File: config.mk
export PLATFORM = ihp-sg13g2
export DESIGN_NAME = vga_scan_controller
export DESIGN_NICKNAME = d
export VERILOG_FILES = /design/src/rtl/vga_scan_controller.sv
export SDC_FILE = /design/constraint.sdc
export NUM_CORES = 1
export LEC_CHECK = 0
export CORE_ASPECT_RATIO = 1.25
export CORE_MARGIN = 18
export CORE_UTILIZATION = 50
export DETAILED_ROUTE_END_ITERATION = 6
export DONT_BUFFER_PORTS = 1
export GPL_TIMING_DRIVEN = 0
export PLACE_DENSITY = 0.78
export RECOVER_POWER = 50
export SYNTH_ARGS = -nofsm -noshare
export SYNTH_HDL_FRONTEND = slang
export SYNTH_SLANG_ARGS = --single-unit
File: constraint.sdc
create_clock -name clk_25m -period 4.22 [get_ports clk_25m]
set_input_delay 0.633 -clock clk_25m [delete_from_list [all_inputs] [get_ports clk_25m]]
set_output_delay 0.633 -clock clk_25m [all_outputs]
set_load 0.01 [all_outputs]
File: src/rtl/vga_scan_controller.sv
// 640x480@60 VGA scan controller: timing counters, multiplier-free buffer addressing, RD_LAT-aligned outputs.
// Optional colour-bar test pattern enabled by defining VGA_SCAN_TEST_PATTERN_EN.
module vga_scan_controller #(
    parameter int RD_LAT      = 1,
    parameter int SCALE_SHIFT = 2,
    parameter int ADDR_W      = 15
) (
    input  logic              clk_25m,
    input  logic              rst,
    output logic [ADDR_W-1:0] rd_addr,
    input  logic [7:0]        rd_data,
    output logic [7:0]        screen_data,
    output logic              valid,
    output logic              hsync,
    output logic              vsync,
    output logic              vblank,
    output logic              frame_start,
    input  logic              test_mode
);
    localparam logic [9:0] H_ACT    = 10'd640;
    localparam logic [9:0] H_SYNC_S = 10'd656;
    localparam logic [9:0] H_SYNC_E = 10'd752;
    localparam logic [9:0] H_LAST   = 10'd799;
    localparam logic [9:0] V_ACT    = 10'd480;
    localparam logic [9:0] V_SYNC_S = 10'd490;
    localparam logic [9:0] V_SYNC_E = 10'd492;
    localparam logic [9:0] V_LAST   = 10'd524;
    localparam logic [ADDR_W-1:0]      ROW_STRIDE = ADDR_W'(640 >> SCALE_SHIFT);
    localparam logic [SCALE_SHIFT-1:0] SUB_LAST   = '1;

    logic [9:0]        h_q, h_d, v_q, v_d;
    logic [ADDR_W-1:0] col_q, col_d, row_q, row_d, addr_hold_q;
    logic [RD_LAT-1:0] act_pipe_q, hs_pipe_q, vs_pipe_q;
    logic              h_wrap, act_raw, hs_raw, vs_raw;

    assign h_wrap  = (h_q == H_LAST);
    assign act_raw = (h_q < H_ACT) && (v_q < V_ACT);
    assign hs_raw  = !((h_q >= H_SYNC_S) && (h_q < H_SYNC_E));
    assign vs_raw  = !((v_q >= V_SYNC_S) && (v_q < V_SYNC_E));

    always_comb begin
        h_d   = h_wrap ? 10'd0 : h_q + 10'd1;
        v_d   = v_q;
        col_d = col_q;
        row_d = row_q;
        if (h_wrap) begin
            v_d   = (v_q == V_LAST) ? 10'd0 : v_q + 10'd1;
            col_d = '0;
            if (v_q == V_LAST)
                row_d = '0;
            else if (v_q[SCALE_SHIFT-1:0] == SUB_LAST)
                row_d = row_q + ROW_STRIDE;
        end else if (act_raw && (h_q[SCALE_SHIFT-1:0] == SUB_LAST)) begin
            col_d = col_q + ADDR_W'(1);
        end
    end

    // Outside active video the address freezes so the buffer sees no toggling.
    assign rd_addr = act_raw ? (row_q + col_q) : addr_hold_q;

    always_ff @(posedge clk_25m) begin
        if (rst) begin
            h_q         <= '0;
            v_q         <= '0;
            col_q       <= '0;
            row_q       <= '0;
            addr_hold_q <= '0;
            act_pipe_q  <= '0;
            hs_pipe_q   <= '1;
            vs_pipe_q   <= '1;
        end else begin
            h_q         <= h_d;
            v_q         <= v_d;
            col_q       <= col_d;
            row_q       <= row_d;
            addr_hold_q <= rd_addr;
            act_pipe_q  <= (act_pipe_q << 1) | RD_LAT'(act_raw);
            hs_pipe_q   <= (hs_pipe_q << 1) | RD_LAT'(hs_raw);
            vs_pipe_q   <= (vs_pipe_q << 1) | RD_LAT'(vs_raw);
        end
    end

    assign valid       = act_pipe_q[RD_LAT-1];
    assign hsync       = hs_pipe_q[RD_LAT-1];
    assign vsync       = vs_pipe_q[RD_LAT-1];
    assign vblank      = (v_q >= V_ACT);
    assign frame_start = (h_q == 10'd0) && (v_q == V_ACT);

`ifdef VGA_SCAN_TEST_PATTERN_EN
    logic [9:0] h_pipe_q [RD_LAT];
    logic [7:0] bar_colour;

    always_ff @(posedge clk_25m) begin
        if (rst) begin
            for (int i = 0; i < RD_LAT; i++) h_pipe_q[i] <= '0;
        end else begin
            h_pipe_q[0] <= h_q;
            for (int i = 1; i < RD_LAT; i++) h_pipe_q[i] <= h_pipe_q[i-1];
        end
    end

    // Bars are 80 pixels wide; the delayed column keeps them aligned with valid.
    always_comb begin
        bar_colour = 8'h00;
        if      (h_pipe_q[RD_LAT-1] < 10'd80)  bar_colour = 8'hFF;
        else if (h_pipe_q[RD_LAT-1] < 10'd160) bar_colour = 8'hFC;
        else if (h_pipe_q[RD_LAT-1] < 10'd240) bar_colour = 8'h1F;
        else if (h_pipe_q[RD_LAT-1] < 10'd320) bar_colour = 8'h1C;
        else if (h_pipe_q[RD_LAT-1] < 10'd400) bar_colour = 8'hE3;
        else if (h_pipe_q[RD_LAT-1] < 10'd480) bar_colour = 8'hE0;
        else if (h_pipe_q[RD_LAT-1] < 10'd560) bar_colour = 8'h03;
    end

    always_comb begin
        screen_data = 8'h00;
        if (valid) screen_data = test_mode ? bar_colour : rd_data;
    end
`else
    logic unused_test_mode;
    assign unused_test_mode = test_mode;

    always_comb begin
        screen_data = 8'h00;
        if (valid) screen_data = rd_data;
    end
`endif
endmodule
==> results.md, run 1 <==
- Crit-path leading delay family: compound AO/OA/AOI/OAI gates
- Cell taking the most area after synthesis: dfrbpq_1
- Setup ws final: 1.62 ns
- Detailed-route via count: 2877
- Max Fclk: 385 MHz
- Max-slew violations: 0
- PortBufs: 0
- Share of cells above drive strength 1: 0.0367
- Max Cap Viol: 0
- Final period util: 0.616
- Clock power share: 0.350
- Sequential Power Share: 0.631
- Post-cts sizing count: 0
- Static Leak: 362 nW
- Reg clk slew, reported paths: 0.03 ns
- Initial antenna violation count: 0
- Routed Antenna Nets: 0
- Seq/Total Area, Yosys: 0.487
- Congestion Overflow GR: 0
- Chip Width: ~140 microns
- Sw Ratio: 0.144
- DRT Wirelength: 10.9 mm
- Worst path buffer plus inverter count: 2
- Wire per inst: around 22 microns
- Drt first pass iters: 4
- Worst stage delay on the critical path: 0.30 ns
- Most frequent cells in the layout: dfrbpq_1, tiehi, nor2_1, nand2_1, buf_1
- N_taps: 0
- Status: finished, violations left
- Synth top area share: 0.487
- Ports: 39
- #FFs+latches synth: between 60 and 70
- Power per cell area: 177 nW/um^2
- Die ar.: around 22000 sq um
- Logic pwr share: 0.018
- Final clock skew: 0.00562 ns
- CP most frequent cell: buf_1
- Largest net degree at the start of global routing: 17
- Area Growth Syn to Fin: 14.7%
- Failing checks: fanout limit
- Final Core Density: 0.580
- Power Internal: 1.10 mW
- Pin slew with the least headroom to its limit: 0.497 ns
- First-pass GRT wire length: 17.7 mm
- Avg Cell Area, Syn: 16.0 sq um
- Clock Tree Buf Depth: 2
- CP max stage cell: a221oi_1
- Starting Density: 0.506
- Post-Syn Area: 6330 sq um
- Max FO, Critical Path: 8
- Synth cell types: 30
- Vias in the first global route: 2852
- GP Congestion: between 0.4 and 0.5
- # rows: 33
- Final hold vios: 0
- RSZ-0062 raised after global routing: false
- Detailed-route DRC error count: 0
- Worst path arrival time: 1.97 ns
- Ant diodes: 0
- Nets: between 500 and 600
- Synth area leaders: dfrbpq_1, nor2_1, xnor2_1
- Vias per cell: 5.87
- CTS buffer count: 17
- H-tree Lvls: 4
- P_sw: about 0.19 mW
- Final TNS setup: 0 ns
- Pre-CTS setup slack: 1.98 ns
- Final setup fails: 0
- Rel. slew slack: 0.802
- Post-CTS setup buffers: 0
- Post-CTS Hold Fix Bufs: 0
- WP data required: ~3.6 ns
- Min Tclk post-route: 2.60 ns
- Initial drt markers: around 150
- Die Y: around 160 microns
- Total design power: 1.29 mW
- Critical Path End Type: output pin
- Hold Path Class: reg -> reg
- Total GRT Usage: 0.0728
- Dpl hpwl: 8.61 mm
- Critical path class: reg -> out
- CTS tree: done
- Clock Latency Late Sink: roughly 0.34 ns
- Core area: 12500 sq um
- Yosys warns: 1
- Worst Setup Start Kind: register
- CTS root buf: buf_4
- Max-fanout violation count: 1
- Peak supply drop: 2580 uV
- Clock sink total: 63
- CP cell instances: buf_1 > buf_1 > a221oi_1 > o21ai_1 > a21o_1 > and3_1 > nor4_1 > nor2_1
- Hold WS: 0.296 ns
- Post-synthesis cell count: 397
layout make-up:
class	count	area (sq um)
Clock inverter	1	5.44
Tie cell	63	457
Buffer	17	123
Fill cell	656	5250
Inverter	11	59.9
Multi-Input combinational cell	305	3040
Sequential cell	63	3090
Clock buffer	17	392
Timing Repair Buffer	13	94.3
Yosys cell counts:
master and instances:
nor2_1 59, a221oi_1 4, a21oi_1 23, nand2_1 38
nor3_2 1, inv_1 11, nor4_1 7, nor3_1 8
xnor2_1 28, mux2_1 7, a21o_1 4, buf_1 16
o21ai_1 19, nor4_2 1, and3_1 3, and2_1 29
a22oi_1 2, or4_1 1, buf_2 1, dfrbpq_1 63
nand2b_1 2, or3_1 3, or2_1 12, xor2_1 18
nor2b_1 4, and4_1 4, nand3_1 16, tiehi 1
nand4_1 9, nand3b_1 3
worst reg2reg max path: stages (launching register included):
cell and delay (ns):
dfrbpq_1 0.24, nand4_1 0.23, nor4_1 0.30, buf_1 0.22, and2_1 0.12, buf_1 0.14, nand4_1 0.30, nor3_2 0.13
xnor2_1 0.12, nor2_1 0.05
worst paths after layout:
path                                                  from                         end  slack, ns  cells after the start
worst max register to register           h_q[1]$_SDFF_PP0_         v_q[7]$_SDFFE_PP0P_       2.25                      9
worst min register to register  addr_hold_q[12]$_SDFF_PP0_  addr_hold_q[12]$_SDFF_PP0_       0.30                      2
worst min-delay path            addr_hold_q[12]$_SDFF_PP0_  addr_hold_q[12]$_SDFF_PP0_       0.30                      2
worst max-delay path                 col_q[7]$_SDFFE_PP0P_                 rd_addr[14]       1.62                      8
power groups by stage:
stage	Clock [mW]	Sequential, mW	Combinational (mW)
6_report	0.451	0.812	0.0238
5_1_grt	0.486	0.812	0.0278
4_1_cts	0.460	0.812	0.0232
3_5_place_dp	0	0.820	0.0231
3_3_place_gp	0	0.820	0.0211
2_1_floorplan	0	0.819	0.0167
per-stage QoR:
stage | instance area (sq um) | instances
detailed placement | 6880 | 472
finish | 7260 | 490
floorplan | 6780 | 459
global placement | 6780 | 459
global route | 7260 | 490
CTS | 7270 | 490
sequential cells by signal, summed over array words and instances (netlist names):
name         cells
addr_hold_q     15
col_q           15
h_q             10
hsync            1
row_q           10
v_q             10
valid            1
vsync            1
routing by layer:
layer   vias to the layer above  wire length (microns)  track usage
Metal1                     1507                      -            -
Metal2                     1253                   5770        0.193
Metal3                      117                   4230        0.101
Metal4                        0                    876      0.00722
Metal5                        -                      0            0
kinds of logic after synthesis:
kind of cell,after synthesis,share of synthesized area
flops,63,0.487
compound gates,52,0.0808
buf+inv,28,0.0292
simple gates,200,0.276
xor+xnor,46,0.105
other cells,1,0.00115
mux,7,0.0201
Power figures use the tool's default switching activity.
==> run 2: changes to the inputs <==
--- a/config.mk
+++ b/config.mk
@@ -11,7 +11,7 @@
 export DETAILED_ROUTE_END_ITERATION = 6
 export DONT_BUFFER_PORTS = 1
 export GPL_TIMING_DRIVEN = 0
-export PLACE_DENSITY = 0.78
+export PLACE_DENSITY = 0.81
 export RECOVER_POWER = 50
 export SYNTH_ARGS = -nofsm -noshare
 export SYNTH_HDL_FRONTEND = slang
==> constraint.sdc (replaced) <==
create_clock -name clk_25m -period 2.2 [get_ports clk_25m]
set_input_delay 0.33 -clock clk_25m [delete_from_list [all_inputs] [get_ports clk_25m]]
set_output_delay 0.33 -clock clk_25m [all_outputs]
set_load 0.01 [all_outputs]
==> run 2 against run 1 <==
  * The run still ends with fanout limit unresolved
  * Count of clock-buffer cells in the layout unchanged
  * Core utilization up 0.75 points
  * Critical path depth up 2
  * Via count up 1.1%
  * Die area unchanged
  * Setup slack worse by 1.5 ns
  * Clock power up 91%
  * Design area up 1.3%
  * Register-to-register slack worse by 2.0 ns
  * Combinational power up 91%
  * Sequential cell count unchanged
  * Global-route usage up 0.078 points
==> results.md, run 2 (synthesized netlist as in run 1, its figures left out) <==
- Status: finished, violations left (unchanged)
- Failing checks: fanout limit (unchanged)
- Critical R2R Launch: h_q[0]$_SDFF_PP0_ (was h_q[1]$_SDFF_PP0_)
- Wire per inst: 22.5 microns (was 22.2 microns)
- Ant diodes: 0 (unchanged)
- CTS tree: done (unchanged)
- CP cell instances: buf_1 > buf_2 > a221oi_1 > buf_1 > o21ai_1 > buf_2 > a21o_1 > and3_1 > nor4_2 > nor2_1 (was buf_1 > buf_1 > a221oi_1 > o21ai_1 > a21o_1 > and3_1 > nor4_1 > nor2_1)
- WP data required: 1.87 ns (was 3.59 ns)
- Routed Antenna Nets: 0 (unchanged)
- Total GRT Usage: 0.0736 (was 0.0728)
- Area Growth Syn to Fin: 16.2% (was 14.7%)
- Worst stage delay on the critical path: 0.17 ns (was 0.30 ns)
- DR WL Metal3: 4.18 mm (was 4.23 mm)
- Critical Path End Type: output pin (unchanged)
- Highest metal used: Metal4 (unchanged)
- Hold Path Class: in -> reg (was reg -> reg)
- Min Tclk post-route: around 2.0 ns
- Max FO, Critical Path: 8 (unchanged)
- Peak supply drop: 2570 uV (was 2580 uV)
- Critical path class: reg -> out (unchanged)
- Drt first pass iters: 4 (unchanged)
- PortBufs: 0 (unchanged)
- Vias in the first global route: 2792 (was 2852)
- Most common cell after layout, fill and taps aside: tiehi
- Pin slew with the least headroom to its limit: 0.482 ns (was 0.497 ns)
- Post-CTS Hold Fix Bufs: 0 (unchanged)
- Core area: 12500 sq um (unchanged)
- Share of cells above drive strength 1: 0.0522 (was 0.0367)
- CP max stage cell: dfrbpq_1 (was a221oi_1)
- Initial drt markers: 140 (was 154)
- Detailed-route DRC error count: 0 (unchanged)
- N_taps: 0 (unchanged)
- GP Congestion: 0.449 (was 0.451)
- Reg clk slew, reported paths: 0.03 ns (about the same)
- First-pass GRT wire length: 17.9 mm (was 17.7 mm)
- Starting Density: 0.506 (unchanged)
- Worst path arrival time: 1.70 ns (was 1.97 ns)
- Final setup fails: 0 (unchanged)
- Largest registers: addr_hold_q: 15 flops, col_q: 15 flops (unchanged)
- Clock sink total: 63 (unchanged)
- Ports: 39 (unchanged)
- CTS buffer count: 17 (unchanged)
- Clock Latency Late Sink: 0.33 ns (was 0.34 ns)
- Power per cell area: 335 nW/um^2 (was 177 nW/um^2)
- Most frequent cells in the layout: tiehi, dfrbpq_1, nor2_1, nand2_1, buf_1 (was dfrbpq_1, tiehi, nor2_1, nand2_1, buf_1)
- Worst path buffer plus inverter count: 4 (was 2)
- Final period util: 0.923
- Dpl hpwl: 8.78 mm (was 8.61 mm)
- Max-slew violations: 0 (unchanged)
- Largest net degree at the start of global routing: 17 (unchanged)
- Fill cell count: 666 (was 656)
- Max Cap Viol: 0 (unchanged)
- Die ar.: 22100 sq um (unchanged)
- Final Non-Filler Cells: 498 (was 490)
- Initial antenna violation count: 0 (unchanged)
- Nets: 510 (was 502)
- Crit path from: col_q[7]$_SDFFE_PP0P_ (unchanged)
- Detailed-route via count: 2908 (was 2877)
- Static Leak: 355 nW (was 362 nW)
- Chip Width: 137 microns (unchanged)
- Final hold vios: 0 (unchanged)
- Placed Cells: 472 (unchanged)
- Clock Tree Buf Depth: 2 (unchanged)
- Hold_sp: rst (was addr_hold_q[12]$_SDFF_PP0_)
- H-tree Lvls: 4 (unchanged)
- Congestion Overflow GR: 0 (unchanged)
- # rows: 33 (unchanged)
- Max Fclk: 492 MHz
- RSZ-0062 raised after global routing: false (unchanged)
- Max-fanout violation count: 1 (unchanged)
- Final TNS setup: 0 ns (unchanged)
- Vias per cell: 5.84 (was 5.87)
- Rel. slew slack: 0.808 (was 0.802)
- Die Y: 162 microns (unchanged)
- Worst Setup Start Kind: register (unchanged)
- Pre-CTS setup slack: 0.302 ns (was 1.98 ns)
- DRT Wirelength: 11.2 mm (was 10.9 mm)
- Wire length on Metal2: 6.23 mm (was 5.77 mm)
- Crit-path leading delay family: buffers and inverters (was compound AO/OA/AOI/OAI gates)
- Setup ws final: 0.170 ns (was 1.62 ns)
- CTS root buf: buf_4 (unchanged)
- WL Metal4: 797 microns (was 876 microns)
- Final clock skew: 0.00483 ns (was 0.00562 ns)
-- run 2: path summary, 6_finish.rpt --
| check | to | slack (ns) | depth (start not counted) |
|---|---|---|---|
| max | rd_addr[14] | 0.17 | 10 |
| min | row_q[9]$_SDFFE_PP0P_ | 0.19 | 3 |
| max reg2reg | v_q[7]$_SDFFE_PP0P_ | 0.29 | 9 |
| min reg2reg | addr_hold_q[12]$_SDFF_PP0_ | 0.30 | 2 |
-- run 2: per-layer routing --
layer / vias up / track usage
Metal5: - / 0
Metal4: 0 / 0.00577
Metal3: 96 / 0.0952
Metal2: 1287 / 0.205
Metal1: 1525 / -
-- run 2: cell type report --
cell class	instances	area (sq um)	share of cell area
Clock inverter	1	5.44	0.000740
Sequential cell	63	3090	0.420
Buffer	17	125	0.0170
Tie cell	63	457	0.0622
Timing Repair Buffer	21	158	0.0215
Multi-Input combinational cell	305	3070	0.417
Clock buffer	17	392	0.0533
Inverter	11	59.9	0.00814
-- run 2: metrics by stage --
stage                     utilization  area, sq um  total power, mW  hold slack [ns]
final                           0.588         7360             2.47            0.189
after global routing            0.588         7360             2.54            0.161
after CTS                       0.583         7290             2.48            0.170
after detailed placement        0.550         6880             1.62            0.293
after global placement          0.542         6780             1.61            0.289
after floorplan                     -         6780             1.60            0.270
-- run 2: worst reg2reg max path, stage delays in order (launching register included) --
cell and delay, ns:
dfrbpq_1 0.24, nand4_1 0.23, nor4_1 0.27, buf_1 0.21, and2_1 0.12, buf_1 0.13, nand4_1 0.30, nor3_2 0.14
xnor2_1 0.12, nor2_1 0.04
-- run 2: report_power, final --
group / total (mW) / switching, mW / internal, mW
clock: 0.863 / 0.315 / 0.548
sequential: 1.56 / 0.00591 / 1.55
combinational: 0.0454 / 0.0341 / 0.0113
-- run 2: timing repair --
action / 4_1_cts / 5_1_grt
endpoints found under the setup margin: 3 / 4
resized for setup: 1 / 5
cloned: 0 / 0
setup buffers: 2 / 6
pin swaps: 1 / 2
==> run 3: changes to the inputs <==
--- a/config.mk
+++ b/config.mk
@@ -13,6 +13,7 @@
 export GPL_TIMING_DRIVEN = 0
 export PLACE_DENSITY = 0.81
 export RECOVER_POWER = 50
+export SETUP_SLACK_MARGIN = 0.4
 export SYNTH_ARGS = -nofsm -noshare
 export SYNTH_HDL_FRONTEND = slang
 export SYNTH_SLANG_ARGS = --single-unit
==> run 3 against run 2 <==
  * The run still ends with fanout limit unresolved
  * Worst hold slack got worse by 0.0030 ns
  * Core utilization is 3.2 points higher
  * Clock skew about the same
  * Fmax down 1.2%
  * Highest routed layer is now Metal5
  * Cell count is 7.8% higher
  * Sequential share of layout area shrank 2.0 points
  * Combinational power is 1% higher
  * Via count grew 10%
  * Largest power group unchanged
  * Critical endpoint is now addr_hold_q[12]$_SDFF_PP0_
  * Largest cell class is now multi-input combinational cells
==> results.md, run 3 (synthesized netlist as in run 1, its figures left out) <==
- RSZ-0062 raised after global routing: true (was false)
- Drt first pass iters: 4 (unchanged)
- Critical Path End Type: register (was output pin)
- DR WL Metal3: 4.61 mm (was 4.18 mm)
- CTS root buf: buf_4 (unchanged)
- P_sw: 0.355 mW (about the same)
- Starting Density: 0.506 (unchanged)
- DRT Wirelength: 12.6 mm (was 11.2 mm)
- Max FO, Critical Path: 5 (was 8)
- Pin slew with the least headroom to its limit: 0.485 ns (was 0.482 ns)
- Sequential Power Share: 0.632 (about the same)
- Die ar.: 22100 sq um (unchanged)
- Core area: 12500 sq um (unchanged)
- Most frequent cells in the layout: buf_1, tiehi, nor2_1, dfrbpq_1, nand2_1 (was tiehi, dfrbpq_1, nor2_1, nand2_1, buf_1)
- Clock Latency Late Sink: 0.33 ns (about the same)
- Die Y: 162 microns (unchanged)
- Most common cell after layout, fill and taps aside: buf_1 (was tiehi)
- WP data required: 2.40 ns (was 1.87 ns)
- Post-Layout Inst Area: 7750 sq um (was 7360 sq um)
- Wire per inst: 23.4 microns (was 22.5 microns)
- Hold_sp: rst (unchanged)
- H-tree Lvls: 4 (unchanged)
- Detailed-route DRC error count: 0 (unchanged)
- Routed Antenna Nets: 0 (unchanged)
- Status: finished, violations left (unchanged)
- PortBufs: 0 (unchanged)
- Final period util: 0.935 (was 0.923)
- Clock sink total: 63 (unchanged)
- Min Tclk post-route: 2.06 ns (was 2.03 ns)
- Wire length on Metal2: 6.93 mm (was 6.23 mm)
- Power Internal: 2.11 mW (about the same)
- Final setup fails: 0 (unchanged)
- Clock Tree Buf Depth: 2 (unchanged)
- Dpl hpwl: 8.78 mm (unchanged)
- Vias per cell: 5.98 (was 5.84)
- Chip Width: 137 microns (unchanged)
- Vias in the first global route: 2951 (was 2792)
- WL Metal4: 991 microns (was 797 microns)
- # rows: 33 (unchanged)
- Initial antenna violation count: 0 (unchanged)
- Share of cells above drive strength 1: 0.0912 (was 0.0522)
- Initial drt markers: 181 (was 140)
- Final clock skew: 0.00504 ns (was 0.00483 ns)
- CTS tree: done (unchanged)
- Post-CTS Hold Fix Bufs: 0 (unchanged)
- Total GRT Usage: 0.0796 (was 0.0736)
- Ant diodes: 0 (unchanged)
- CTS buffer count: 17 (unchanged)
- Detailed-route via count: 3213 (was 2908)
- GP Congestion: 0.449 (unchanged)
- Largest net degree at the start of global routing: 17 (unchanged)
- Critical R2R Launch: col_q[7]$_SDFFE_PP0P_ (was h_q[0]$_SDFF_PP0_)
- Failing checks: fanout limit (unchanged)
- Final hold vios: 0 (unchanged)
- Pre-CTS setup slack: 0.302 ns (unchanged)
- Dpl cell area: 6880 sq um (unchanged)
- Critical path class: reg -> reg (was reg -> out)
- First-pass GRT wire length: 19.4 mm (was 17.9 mm)
- Final TNS setup: 0 ns (unchanged)
- Rel. slew slack: 0.806 (was 0.808)
- Max-fanout violation count: 1 (unchanged)
- Clock power share: 0.350 (about the same)
- Peak supply drop: 2130 uV (was 2570 uV)
- Max Fclk: 486 MHz (was 492 MHz)
- Logic pwr share: 0.019 (was 0.018)
- Static Leak: 340 nW (was 355 nW)
- Sw Ratio: 0.144 (about the same)
- Setup ws final: 0.144 ns (was 0.170 ns)
- Largest registers: addr_hold_q: 15 flops, col_q: 15 flops (unchanged)
- Reg clk slew, reported paths: 0.03 ns (about the same)
- Power per cell area: 318 nW/um^2 (was 335 nW/um^2)
- N_taps: 0 (unchanged)
- Worst Setup Start Kind: register (unchanged)
- Hold Path Class: in -> reg (unchanged)
- Worst path arrival time: 2.26 ns (was 1.70 ns)
- Max Cap Viol: 0 (unchanged)
- Max-slew violations: 0 (unchanged)
- Ports: 39 (unchanged)
- R2R Setup Slk: 0.14 ns (was 0.29 ns)
- Area Growth Syn to Fin: 22.4% (was 16.2%)
- Congestion Overflow GR: 0 (unchanged)
- Crit path from: col_q[7]$_SDFFE_PP0P_ (unchanged)
- Nets: 549 (was 510)
[run 3: final cells by class]
class                   instances  area [sq um]
repair buffers                 60           510
flip-flops and latches         63          3100
clock buffers                  17           392
multi-input cells             305          3100
inverters                      11          59.9
fillers                       624          4760
plain buffers                  17           127
clock inverters                 1          5.44
tie cells                      63           457
[run 3: final timing paths]
check	to	depth (start not counted)
hold / removal	row_q[9]$_SDFFE_PP0P_	3
setup / recovery	addr_hold_q[12]$_SDFF_PP0_	19
hold reg to reg	hsync$_SDFF_PP1_	1
setup reg to reg	addr_hold_q[12]$_SDFF_PP0_	19
[run 3: power by group through the flow]
stage,Clock [mW],Combinational (mW),Sequential [mW]
floorplan,0,0.0320,1.57
global route,0.930,0.0526,1.56
global placement,0,0.0399,1.57
CTS,0.882,0.0440,1.56
finish,0.863,0.0460,1.56
detailed placement,0,0.0437,1.57
[run 3: stage by stage]
stage               hold slack, ns  total power [mW]  utilization  std cells
floorplan                    0.270              1.60            -        459
global placement             0.289              1.61        0.542        459
detailed placement           0.293              1.62        0.550        472
CTS                          0.170              2.48        0.611        524
global route                 0.160              2.54        0.619        537
finish                       0.186              2.47        0.619        537
[run 3: routing by layer]
layer | track usage | part of all wire
Metal5 | 0 | 0.0038
Metal4 | 0.00433 | 0.079
Metal3 | 0.0999 | 0.37
Metal2 | 0.228 | 0.55
[run 3: repair_timing]
action	CTS	global route
resized for setup	27	16
setup endpoints to repair	19	25
pin swaps	21	17
setup buffers	34	13
[run 3: worst max-delay path, cell delays in order, from the launching register on]
cell,delay (ns)
dfrbpq_1,0.17
buf_2,0.08
buf_8,0.07
a221oi_1,0.08
buf_2,0.12
o21ai_1,0.11
buf_1,0.17
a21o_1,0.18
a21o_1,0.12
nand3_1,0.10
buf_1,0.10
buf_1,0.07
buf_1,0.07
buf_1,0.07
buf_1,0.07
buf_1,0.06
buf_1,0.06
buf_1,0.06
buf_2,0.07
a21oi_2,0.07
